--- src/rtl/adc_sum_rr_sched.sv ---
// rtl/adc_sum_rr_sched.sv - round-robin presenter of ADC power sums onto one snapshot register word
// Optional: define ADC_SUM_OVR_CNT_EN to add the saturating ovr_count output.
module adc_sum_rr_sched #(
  parameter int N_CH    = 4,
  parameter int DATA_W  = 28,
  parameter int DWELL_W = 16
) (
  input  logic                     user_clk,
  input  logic                     user_rst_n,
  input  logic                     enable,
  input  logic [DWELL_W-1:0]       dwell,
  input  logic [N_CH-1:0]          sum_valid,
  input  logic [N_CH*DATA_W-1:0]   sum_data,
  output logic [31:0]              user_data_out,
  output logic                     upd_stb,
  output logic [3:0]               grant_ch,
  output logic [N_CH-1:0]          pending,
  output logic [N_CH-1:0]          overrun,
  input  logic                     overrun_clr
`ifdef ADC_SUM_OVR_CNT_EN
  ,
  output logic [15:0]              ovr_count
`endif
);

  typedef enum logic [1:0] {IDLE, LOAD, HOLD} state_t;

  state_t              state;
  logic [3:0]          ptr;
  logic [DWELL_W-1:0]  cnt;
  logic [DATA_W-1:0]   sum_buf [N_CH];

  logic [3:0]          sel, hi_sel, lo_sel;
  logic [DATA_W-1:0]   sel_data, hi_data, lo_data;
  logic                hi_found;
  logic                load;
  logic [N_CH-1:0]     ovr_evt;

  // Descending scan so the lowest pending index wins, first among those at/after ptr.
  always_comb begin
    hi_found = 1'b0;
    hi_sel   = '0;
    lo_sel   = '0;
    hi_data  = '0;
    lo_data  = '0;
    for (int j = N_CH - 1; j >= 0; j--) begin
      if (pending[j]) begin
        lo_sel  = 4'(j);
        lo_data = sum_buf[j];
        if (4'(j) >= ptr) begin
          hi_found = 1'b1;
          hi_sel   = 4'(j);
          hi_data  = sum_buf[j];
        end
      end
    end
    sel      = hi_found ? hi_sel  : lo_sel;
    sel_data = hi_found ? hi_data : lo_data;
  end

  assign load = (state == LOAD);

  always_comb begin
    ovr_evt = '0;
    for (int i = 0; i < N_CH; i++) begin
      ovr_evt[i] = sum_valid[i] & pending[i] & ~(load && (sel == 4'(i)));
    end
  end

  // Capture runs regardless of FSM state; a strobe on the channel being loaded keeps it pending.
  always_ff @(posedge user_clk or negedge user_rst_n) begin
    if (!user_rst_n) begin
      pending <= '0;
      overrun <= '0;
      for (int i = 0; i < N_CH; i++) sum_buf[i] <= '0;
    end else begin
      for (int i = 0; i < N_CH; i++) begin
        if (sum_valid[i]) begin
          sum_buf[i] <= sum_data[i*DATA_W +: DATA_W];
          pending[i] <= 1'b1;
        end else if (load && (sel == 4'(i))) begin
          pending[i] <= 1'b0;
        end
        if (ovr_evt[i])       overrun[i] <= 1'b1;
        else if (overrun_clr) overrun[i] <= 1'b0;
      end
    end
  end

  always_ff @(posedge user_clk or negedge user_rst_n) begin
    if (!user_rst_n) begin
      state         <= IDLE;
      ptr           <= '0;
      cnt           <= '0;
      user_data_out <= '0;
      upd_stb       <= 1'b0;
      grant_ch      <= '0;
    end else begin
      upd_stb <= 1'b0;
      case (state)
        IDLE: begin
          if (enable && (|pending)) state <= LOAD;
        end
        LOAD: begin
          user_data_out <= {sel, sel_data};
          grant_ch      <= sel;
          upd_stb       <= 1'b1;
          cnt           <= dwell;
          ptr           <= (sel == 4'(N_CH - 1)) ? 4'd0 : sel + 4'd1;
          state         <= HOLD;
        end
        HOLD: begin
          if (cnt != '0)                   cnt   <= cnt - 1'b1;
          else if (enable && (|pending))   state <= LOAD;
          else                             state <= IDLE;
        end
        default: state <= IDLE;
      endcase
    end
  end

`ifdef ADC_SUM_OVR_CNT_EN
  logic [4:0]  ovr_pop;
  logic [16:0] ovr_sum;

  always_comb begin
    ovr_pop = '0;
    for (int i = 0; i < N_CH; i++) ovr_pop = ovr_pop + 5'(ovr_evt[i]);
    ovr_sum = {1'b0, ovr_count} + 17'(ovr_pop);
  end

  // Events landing in the clear cycle are still counted.
  always_ff @(posedge user_clk or negedge user_rst_n) begin
    if (!user_rst_n)      ovr_count <= '0;
    else if (overrun_clr) ovr_count <= 16'(ovr_pop);
    else if (ovr_sum[16]) ovr_count <= 16'hFFFF;
    else                  ovr_count <= ovr_sum[15:0];
  end
`endif

endmodule

--- config.mk ---
export PLATFORM = ihp-sg13g2
export DESIGN_NAME = adc_sum_rr_sched
export DESIGN_NICKNAME = d
export VERILOG_FILES = /design/src/rtl/adc_sum_rr_sched.sv
export SDC_FILE = /design/constraint.sdc
export NUM_CORES = 1
export LEC_CHECK = 0
export ABC_AREA = 1
export BUFFER_PORTS_ARGS = -buffer_cell sg13g2_buf_2
export CORE_AREA = 20 20 263 218
export DETAILED_ROUTE_END_ITERATION = 10
export DIE_AREA = 0 0 283 238
export PLACE_DENSITY = 0.5
export SETUP_SLACK_MARGIN = 0.5
export SKIP_LAST_GASP = 1
export SYNTH_ARGS = -nofsm -noshare
export SYNTH_HDL_FRONTEND = slang
export SYNTH_SLANG_ARGS = --single-unit
--- constraint.sdc ---
create_clock -name user_clk -period 4.28 [get_ports user_clk]
set_input_delay 0.428 -clock user_clk [delete_from_list [all_inputs] [get_ports user_clk]]
set_output_delay 0.428 -clock user_clk [all_outputs]
set_load 0.01 [all_outputs]
==> impl_results.md, run 1 <==
* Share of post-route cells with drive strength above 1 at 0.202
* NumNets Final at about 1,300
* Crit. End Element: flip-flop
* Die area at 0.0674 sq mm
* Hpwl dp at 33.6 mm
* Core ar. at 0.0467 sq mm
* Min Hold Slack at 0.216 ns
* Arr. time, crit path at about 2.4 ns
* Routability Congestion at 0.522
* Main synth FF type: dfrbpq_1
* Fmax at 0.463 GHz
* I/O Pins at 181
* CP top delay family: buffers and inverters
* # DRC at 0
* NetSw at 1.59 mW
* Die Wd at 283 um
* Starting Density at 0.339
* Crit path required time at 4.53 ns
* TritonCTS clock tree: built
* Design Power at around 5.8 mW
* Gr busiest metal: Metal2
* # H-tree levels at 5
* Initial antenna violation count at 0
* Sw Ratio at 0.273
* Netlist Area Pre-Place at 0.0158 sq mm
* Critical Setup Path Class: reg2reg
* 1st-iter DRT viols at 428
* Max Cap Viol at 0
* GRT Metal3 Usage at 0.148
* CP dominant cell by count: buf_1
* Routed vias at 7,689
* Vias per cell at between 6 and 7
* Root buf cell: buf_8
* Worst-Skew Late Latency at 0.38 ns
* Core Rows at 51
* Final Util at 0.413
* Post-layout min period at between 2 and 2.5 ns
* Worst path cell trace: inv_1 > nor2_1 > inv_1 > nor2_1 > buf_1 > nor3_1 > buf_1 > buf_1 > a221oi_1 > o21ai_1
* Largest net degree at the start of global routing at 17
* Post-CTS setup buffers at 0
* GRT Total Usage at 0.0825
* Internal power at about 4.2 mW
* Logic pwr share at 0.239
* Layout filler cell count at 2,902
* Clock slew at reported path FFs at 0.03 ns
* Fin Setup TNS at 0 ns
* Buf/Inv on CP at 5
* Status: finished with violations
* DR WL/cell at 34.8 um
* Sequential fraction of the synthesis area at 0.529
* Die H at roughly 240 um
* CTS Buf Count at 49
* Failing checks: fanout limit
* FF+latch area at ~0.0084 sq mm
* CTS Sinks at ~170
* Yosys warning count at 1
* Worst-Margin Slew at between 0.4 and 0.5 ns
* Pwr dens at about 300 mW/mm^2
* Post-synth cell types at 26
* WL final at 42.5 mm
* First-pass GRT wire length at 62.9 mm
* Clock Path Buffers at 3
* Clk pwr share at 0.286
* Clock skew at slightly below 0.008 ns
* Crit path launch type: flip-flop
* Final Cycle Share at 0.504
* IO buf count at 176
* Critical path's largest stage delay at 0.28 ns
* VDD IR-drop max at about 0.0043 V
* Via count of the first global-routing pass at 8,389
* CTS-repair resized insts at 0
* RSZ-0062 raised after global routing: no
* Area Overhead vs Synth at 21.8%
* DRT antenna net count at 0
* Seq cells post-synth at 171
* Max-fanout violation count at 1
* Setup-failing EPs final at 0
* Mean Syn Cell Area at 16.8 sq um
* CP max FO at 8
* Tapcell Cnt at 0
* Hold violation count in the final report at 0
* Static Leakage at 1830 nW
* Max_slew headroom at 0.840
* CTS Hold Buffers Added at 0
* Seq pwr share at 0.475
* Post-Syn Instances at about 940
* Metal4 global-route usage at 0.00146
* Crit-path slowest cell: nor2_1
* Drt pass-1 iters at 4
* Metal2 usage at 0.183
* Slew Viols, Final at 0
* Hold Crit Class: in2reg
* Area occupied by multi-input gates at roughly 0.0064 sq mm
* # diodes at 0
* Grt total ovfl at 0
## flip-flops by register name, summed over array words and instances, names as in the netlist
signal,count
cnt,16
upd_stb,1
grant_ch,2
user_data_out,28
overrun,4
pending,4
sum_buf,112
state,2
ptr,2
## cells in the final DEF (no fill, tap or decap), drive strengths merged
cell type | netlist | routed
and2 | 1 | 1
a21oi | 44 | 44
a221oi | 48 | 48
a21o | 7 | 7
dfrbpq | 171 | 171
a22oi | 46 | 46
nor4 | 8 | 8
mux2 | 86 | 86
nand2b | 10 | 10
inv | 93 | 104
nand2 | 103 | 103
tielo | 1 | 4
nor2 | 80 | 80
o21ai | 95 | 95
nand3b | 1 | 1
nand3 | 35 | 35
xnor2 | 2 | 2
buf | 76 | 341
nor3 | 31 | 31
nand4 | 3 | 3
## layout make-up
| class | count | share of cell area |
|---|---|---|
| Tie cell | 4 | 0.00150 |
| Multi-Input combinational cell | 600 | 0.331 |
| Sequential cell | 171 | 0.434 |
| Timing Repair Buffer | 292 | 0.126 |
| Inverter | 93 | 0.0262 |
| Clock inverter | 11 | 0.00310 |
| Clock buffer | 49 | 0.0779 |
## per-stage QoR
step	worst slack, ns	std cells	cell area (sq um)
2_1_floorplan	2.74	944	15900
3_3_place_gp	2.28	1160	17700
3_5_place_dp	2.12	1160	17700
4_1_cts	2.11	1220	19300
5_1_grt	1.83	1220	19300
6_report	2.12	1220	19300
## tightest hold or removal path, delay by kind of cell
kind	cells	cell delay [ns]
buffers and inverters	1	0.06
AOI/OAI and AO/OA	1	0.04
and+or+nand+nor	1	0.03
## power by group through the flow
stage / combinational (mW) / clock (mW) / sequential (mW)
5_1_grt: 1.57 / 1.75 / 2.80
3_5_place_dp: 1.40 / 0 / 2.79
2_1_floorplan: 0.871 / 0 / 2.74
6_report: 1.39 / 1.66 / 2.77
3_3_place_gp: 1.39 / 0 / 2.79
4_1_cts: 1.40 / 1.67 / 2.77
## logic make-up (layout without fill, tap and decap cells)
group                     count (synthesis)  in the layout  share of synthesized area
muxes                                    86             86                     0.0985
buffers and inverters                   169            445                     0.0681
xor gates and xnor gates                  2              2                    0.00183
and+or+nand+nor                         272            272                      0.142
AOI/OAI and AO/OA                       240            240                      0.161
DFF                                     171            171                      0.529
other                                     1              4                   0.000458
## cells in the mapped netlist (all sizes together) (7+ instances only)
library cell / number / area (sq um)
nand2b: 10 / 90.7
a21oi: 44 / 405
mux2: 86 / 1560
nand3: 35 / 318
a21o: 7 / 88.9
buf: 76 / 573
nor4: 8 / 87.1
nand2: 103 / 813
nor3: 31 / 296
inv: 93 / 506
a22oi: 46 / 499
dfrbpq: 171 / 8380
a221oi: 48 / 697
nor2: 80 / 584
o21ai: 95 / 862
## per-layer routing
layer / wire, um / vias up
Metal1: - / 3965
Metal2: 20300 / 3547
Metal3: 20800 / 175
Metal4: 1330 / 2
Metal5: 6 / -
## final timing paths
kind	end	slack, ns	cells after the start	startpoint
worst max-delay path	user_data_out[26]$_DFFE_PN0P_	2.12	10	pending[0]$_DFFE_PN0P_
worst min-delay path	sum_buf[8]$_DFFE_PN0P_	0.22	3	sum_data[92]
worst max register to register	user_data_out[26]$_DFFE_PN0P_	2.12	10	pending[0]$_DFFE_PN0P_
worst min register to register	user_data_out[17]$_DFFE_PN0P_	0.29	2	user_data_out[17]$_DFFE_PN0P_
max in group asynchronous	sum_buf[88]$_DFFE_PN0P_	2.90	5	user_rst_n
min in group asynchronous	sum_buf[97]$_DFFE_PN0P_	0.34	1	user_rst_n
Power figures use the tool's default switching activity.
==> run 2: changes to the inputs <==
- PLACE_DENSITY: 0.5 -> 0.52
- clock period: 4.28 -> 1.9 ns (I/O delays scaled with it)
==> impl_results.md, run 2 (synthesized netlist as in run 1, its figures left out) <==
* Clock skew at 0.00637 ns (-0.00155 ns)
* Status: finished with violations
* Core ar. at 0.0467 sq mm (unchanged)
* Core Rows at 51 (unchanged)
* Hold Crit Class: in2reg
* Clock slew at reported path FFs at 0.03 ns (about the same)
* Routed vias at 8,258 (+7.4%)
* # diodes at 0 (unchanged)
* Design Power at 13.6 mW (+130%)
* Initial antenna violation count at 0 (unchanged)
* Die area at 0.0674 sq mm (unchanged)
* CP startpoint: cnt[1]$_DFFE_PN0P_
* Commonest non-fill, non-tap cell in the layout: buf_2
* RSZ-0062 raised after global routing: yes
* Via count of the first global-routing pass at 8,925 (+6.4%)
* Max Cap Viol at 0 (unchanged)
* Worst setup path endpoint: state[0]$_DFFE_PN0P_
* # H-tree levels at 5 (unchanged)
* Pre-CTS setup slack at 0.216 ns (-1.90 ns)
* Failing checks: fanout limit
* Crit path launch type: flip-flop
* GRT Total Usage at 0.0842 (+0.00175)
* Worst-Margin Slew at 0.302 ns (-0.0995 ns)
* Hold path cells at 3 (unchanged)
* CP max FO at 2 (-6)
* R2R Path End: state[0]$_DFFE_PN0P_
* Biggest register: sum_buf
* Starting Density at 0.339 (unchanged)
* Largest net degree at the start of global routing at 17 (unchanged)
* Tapcell Cnt at 0 (unchanged)
* Setup-failing EPs final at 0 (unchanged)
* Post-route cell area at 0.0218 sq mm (+13%)
* Drt pass-1 iters at 5 (+1)
* First-pass GRT wire length at 65.2 mm (+3.7%)
* CTS Sinks at 171 (unchanged)
* Vias per cell at 5.98 (-5.2%)
* Static Leakage at 1710 nW (-6.2%)
* Critical Setup Path Class: reg2reg
* Regs by FF count: sum_buf: 112 flops, user_data_out: 28 flops, cnt: 16 flops
* Routability Congestion at 0.538 (+3.1%)
* Die H at 238 um (unchanged)
* R2r setup slk at 0.38 ns (-1.74 ns)
* I/O Pins at 181 (unchanged)
* Final Util at 0.467 (+0.0542)
* Arr. time, crit path at 1.77 ns (-0.64 ns)
* Max_slew headroom at 0.879 (+0.0397)
* Clock Path Buffers at 3 (unchanged)
* WL final at 43.7 mm (+2.9%)
* Crit path required time at 2.15 ns (-2.38 ns)
* Root buf cell: buf_8
* RR Startpoint: cnt[1]$_DFFE_PN0P_
* Fmax at 0.658 GHz (+42%)
* Worst Slack Setup Final at 0.381 ns (-1.74 ns)
* Number of flip-flops in the largest register at 112 (unchanged)
* R2R depth at 13 (+3)
* Pwr dens at 622 mW/mm^2 (+110%)
* NumNets Final at 1,508 (+12%)
* Worst-Skew Late Latency at 0.37 ns (about the same)
* # DRC at 0 (unchanged)
* Area Overhead vs Synth at 37.7%
* VDD IR-drop max at 0.0110 V (+160%)
* DR WL/cell at 31.6 um (-9.2%)
* Crit. End Element: flip-flop
* IO buf count at 176 (unchanged)
* Fin Setup TNS at 0 ns (unchanged)
* DP Area at 0.0180 sq mm (+1.3%)
* Slew Viols, Final at 0 (unchanged)
* Grt total ovfl at 0 (unchanged)
* DRT antenna net count at 0 (unchanged)
* Post-layout min period at 1.52 ns (-0.640 ns)
* Most frequent cells in the layout: buf_2 (207), dfrbpq_1 (165), buf_1 (130), dlygate4sd3_1 (104), o21ai_1 (95)
* 1st-iter DRT viols at 358 (-16%)
* TritonCTS clock tree: built
* Hold violation count in the final report at 0 (unchanged)
* Share of post-route cells with drive strength above 1 at 0.240 (+0.0378)
* Hpwl dp at 33.6 mm (about the same)
* Die Wd at 283 um (unchanged)
* Final Cycle Share at 0.800 (+0.295)
* Max-fanout violation count at 1 (unchanged)
* CTS Buf Count at 49 (unchanged)
==> run 2: cell types whose count changed in the layout (fill, tap and decap cells not counted), moves of 6 or more <==
| cell | before | now |
|---|---|---|
| inv_1 | 104 | 94 |
| buf_1 | 116 | 130 |
| dlygate4sd3_1 | 0 | 104 |
| nor2_1 | 79 | 71 |
| buf_4 | 0 | 6 |
| inv_2 | 0 | 8 |
| nor2_2 | 1 | 9 |
| dfrbpq_2 | 0 | 6 |
| buf_2 | 176 | 207 |
| dfrbpq_1 | 171 | 165 |
| nand2_1 | 85 | 76 |
| nand2_2 | 18 | 27 |
| buf_8 | 33 | 39 |
==> run 2: how the worst min path moves through the flow <==
stage	from	to	slack (ns)
after floorplan	sum_buf[61]$_DFFE_PN0P_	sum_buf[61]$_DFFE_PN0P_	0.27
after global placement	user_data_out[7]$_DFFE_PN0P_	user_data_out[7]$_DFFE_PN0P_	0.28
after detailed placement	user_data_out[16]$_DFFE_PN0P_	user_data_out[16]$_DFFE_PN0P_	0.28
after CTS	sum_data[84]	sum_buf[0]$_DFFE_PN0P_	0.0004
after global routing	sum_data[15]	sum_buf[99]$_DFFE_PN0P_	0.001
final	sum_data[28]	sum_buf[56]$_DFFE_PN0P_	0.02
==> run 2: stage by stage <==
stage / instances / hold slack [ns]
2_1_floorplan: 944 / 0.270
3_3_place_gp: 1184 / 0.282
3_5_place_dp: 1184 / 0.283
4_1_cts: 1359 / 0.000370
5_1_grt: 1382 / 0.00122
6_report: 1382 / 0.0233
==> run 2: worst max-delay path, cell delays in order (launching register included) <==
cell and delay, ns:
dfrbpq_2 0.19, nor2_2 0.07, nand4_1 0.09, buf_2 0.11, nor3_2 0.10, nand4_1 0.13, buf_1 0.11, nor3_2 0.09
nand3_1 0.13, buf_1 0.10, buf_1 0.07, buf_1 0.08, buf_1 0.08, a21oi_1 0.06
==> run 2: final cells by class <==
type / instances / area (sq um)
flip-flops and latches: 171 / 8390
fillers: 2765 / 24900
tie cells: 4 / 29.0
inverters: 93 / 539
clock inverters: 11 / 59.9
clock buffers: 50 / 1510
repair buffers: 453 / 4790
multi-input cells: 600 / 6520
==> run 2: repair_timing <==
item,in CTS,in global routing
hold buffers,95,9
pin swaps,5,16
gates resized for setup,34,50
setup buffers,19,14
endpoints found under the setup margin,56,57
endpoints found under the hold margin,95,11
==> run 2: layer usage <==
layer / part of all wire / vias to the layer above / track usage / routed length (um)
Metal3: 0.48 / 174 / 0.148 / 21000
Metal1: - / 4289 / - / -
Metal4: 0.022 / 6 / 0 / 978
Metal2: 0.50 / 3789 / 0.193 / 21700
Metal5: 0.00050 / - / 0 / 22
==> run 2: report_power, final <==
| group | total (mW) | switching, mW | internal (mW) |
|---|---|---|---|
| clock | 3.72 | 1.19 | 2.52 |
| sequential | 6.21 | 0.373 | 5.84 |
| combinational | 3.66 | 2.12 | 1.54 |
==> run 3: changes to the inputs <==
- clock period: 1.9 -> 1.3 ns (I/O delays scaled with it)
==> impl_results.md, run 3 (synthesized netlist as in run 1, its figures left out) <==
* Status: finished with violations
* Failing checks: fanout limit, setup timing
* Tapcell Cnt at 0 (unchanged)
* Core ar. at 0.0467 sq mm (unchanged)
* Crit path launch type: flip-flop
* Worst-Margin Slew at 0.298 ns (-0.00402 ns)
* Initial antenna violation count at 0 (unchanged)
* Clock Path Buffers at 3 (unchanged)
* Critical Setup Path Class: reg2reg
* Setup-failing EPs final at 17 (+17)
* Hold violation count in the final report at 0 (unchanged)
* Share of post-route cells with drive strength above 1 at 0.293 (+0.0528)
* CP dominant cell by count: buf_1
* Clock slew at reported path FFs at 0.03 ns (about the same)
* R2r setup slk at -0.14 ns (-0.52 ns)
* Placed Cells at 1,214 (+2.5%)
* WL final at 44.4 mm (+1.5%)
* Starting Density at 0.339 (unchanged)
* Core Rows at 51 (unchanged)
* Design Power at 21.2 mW (+56%)
* CP max FO at 3 (+1)
* CTS Sinks at 171 (unchanged)
* DR WL/cell at 30.1 um (-4.9%)
* Vias per cell at 5.84 (-2.2%)
* Static Leakage at 1640 nW (-4.3%)
* # H-tree levels at 5 (unchanged)
* Max-fanout violation count at 1 (unchanged)
* Worst-Skew Late Latency at 0.37 ns (about the same)
* Commonest non-fill, non-tap cell in the layout: buf_2
* Critical path's largest stage delay at 0.18 ns (about the same)
* Clock skew at 0.00689 ns (+0.000520 ns)
* Die area at 0.0674 sq mm (unchanged)
* Hpwl dp at 33.6 mm (about the same)
* Number of flip-flops in the largest register at 112 (unchanged)
* Hold path cells at 2 (-1)
* Routability Congestion at 0.528 (-2.0%)
* Worst hold path startpoint: sum_valid[1]
* Root buf cell: buf_8
* CP top delay family: buffers and inverters
* Crit path required time at 1.56 ns (-0.59 ns)
* Pre-CTS setup slack at -0.150 ns (-0.366 ns)
* DRT antenna net count at 0 (unchanged)
* # diodes at 0 (unchanged)
* Biggest register: sum_buf
* Max_slew headroom at 0.881 (+0.00160)
* Worst Hold Path EP: sum_buf[82]$_DFFE_PN0P_
* CTS Buf Count at 49 (unchanged)
* NumNets Final at 1,600 (+6.1%)
* RR Startpoint: cnt[0]$_DFFE_PN0P_
* Crit. End Element: flip-flop
* Final Cycle Share at 1.10 (+0.304)
* Max Cap Viol at 0 (unchanged)
* Fmax at 0.697 GHz (+5.9%)
* I/O Pins at 181 (unchanged)
* Pwr dens at 892 mW/mm^2 (+43%)
* TritonCTS clock tree: built
* Routed vias at 8,612 (+4.3%)
* Crit-path slowest cell: dfrbpq_2
* Post-layout min period at 1.44 ns (-0.0844 ns)
* R2R depth at 15 (+2)
* GRT Total Usage at 0.0856 (+0.00132)
* Final cell count without fillers at 1,474 (+6.7%)
* Die Wd at 283 um (unchanged)
* Area Overhead vs Synth at 49.8%
* RSZ-0062 raised after global routing: yes
* Worst path cell trace: nor2_2 > nand4_1 > buf_1 > buf_1 > buf_1 > buf_1 > buf_1 > buf_1 > buf_1 > buf_2 > o21ai_1 > a21oi_1 > a21o_1 > nand2_2 > nand2_2
* Grt total ovfl at 0 (unchanged)
* First-pass GRT wire length at 66.0 mm (+1.3%)
* Worst Slack Setup Final at -0.135 ns (-0.516 ns)
* Final Util at 0.508 (+0.0409)
* Hold Crit Class: in2reg
* Via count of the first global-routing pass at 9,270 (+3.9%)
* Drt pass-1 iters at 5 (unchanged)
* Regs by FF count: sum_buf: 112 flops, user_data_out: 28 flops, cnt: 16 flops
* R2R Path End: cnt[6]$_DFFE_PN0P_
* 1st-iter DRT viols at 409 (+14%)
* Most frequent cells in the layout: buf_2 (208), buf_1 (148), dfrbpq_1 (142), dlygate4sd3_1 (121), o21ai_1 (95)
* Slew Viols, Final at 0 (unchanged)
* IO buf count at 176 (unchanged)
* Arr. time, crit path at 1.69 ns (-0.08 ns)
* # DRC at 0 (unchanged)
* VDD IR-drop max at 0.0258 V (+130%)
* Largest net degree at the start of global routing at 17 (unchanged)
* Die H at 238 um (unchanged)
* Buf/Inv on CP at 8 (+2)
==> run 3: changes by cell type in the layout (fill, tap and decap cells not counted), moves of 6 or more <==
cell,delta
nor3_1,-9
dlygate4sd3_1,+17
dfrbpq_2,+23
buf_1,+18
buf_8,+48
nor3_2,+9
dfrbpq_1,-23
buf_4,+6
==> run 3: where the power goes <==
group          switching, mW  internal, mW
Combinational           3.32          3.27
Sequential             0.560          8.59
Clock                   1.76          3.68
Total                   5.65          15.5
==> run 3: routing by layer <==
layer	routed length, um	track usage
Metal5	0	0
Metal4	1200	0
Metal3	20800	0.148
Metal2	22300	0.199
==> run 3: worst max path at each step <==
| stage | startpoint | end | slack, ns | cells after the start |
|---|---|---|---|---|
| 2_1_floorplan | cnt[0]$_DFFE_PN0P_ | cnt[7]$_DFFE_PN0P_ | -0.23 | 11 |
| 3_3_place_gp | ptr[1]$_DFFE_PN0P_ | user_data_out[22]$_DFFE_PN0P_ | -0.07 | 10 |
| 3_5_place_dp | cnt[0]$_DFFE_PN0P_ | cnt[9]$_DFFE_PN0P_ | -0.15 | 11 |
| 4_1_cts | cnt[0]$_DFFE_PN0P_ | cnt[2]$_DFFE_PN0P_ | -0.14 | 11 |
| 5_1_grt | cnt[0]$_DFFE_PN0P_ | cnt[12]$_DFFE_PN0P_ | -0.28 | 14 |
| 6_report | cnt[0]$_DFFE_PN0P_ | cnt[6]$_DFFE_PN0P_ | -0.14 | 15 |
==> run 3: worst register-to-register path, delay by kind of cell (launching register included) <==
family                 cells  stage delay, ns
and+or+nand+nor            4            0.28
AOI/OAI and AO/OA          3            0.30
buffers and inverters      8            0.55
DFF                        1            0.18
==> run 3: area by class of cell <==
type / count / area [sq um]
clock buffer: 50 / 1510
clock inverter: 11 / 59.9
fill: 2639 / 23000
inverter: 93 / 550
multi-input combinational: 600 / 6650
sequential: 171 / 8430
tie: 4 / 29.0
timing repair buffer: 545 / 6510
==> run 3: through the flow <==
step / hold WS [ns] / instance area, sq um / setup TNS, ns
2_1_floorplan: 0.211 / 16200 / -3.26
3_3_place_gp: 0.280 / 18600 / -1.17
3_5_place_dp: 0.284 / 18600 / -3.06
4_1_cts: 0.000423 / 23100 / -2.03
5_1_grt: 0.00555 / 23700 / -5.06
6_report: 0.0120 / 23700 / -1.35
==> run 3: what timing repair did <==
item,CTS,global route
hold buffers,121,0
setup buffers,48,30
gates resized for setup,120,44
setup endpoints to repair,91,99
pin swaps,24,26
endpoints found under the hold margin,123,0
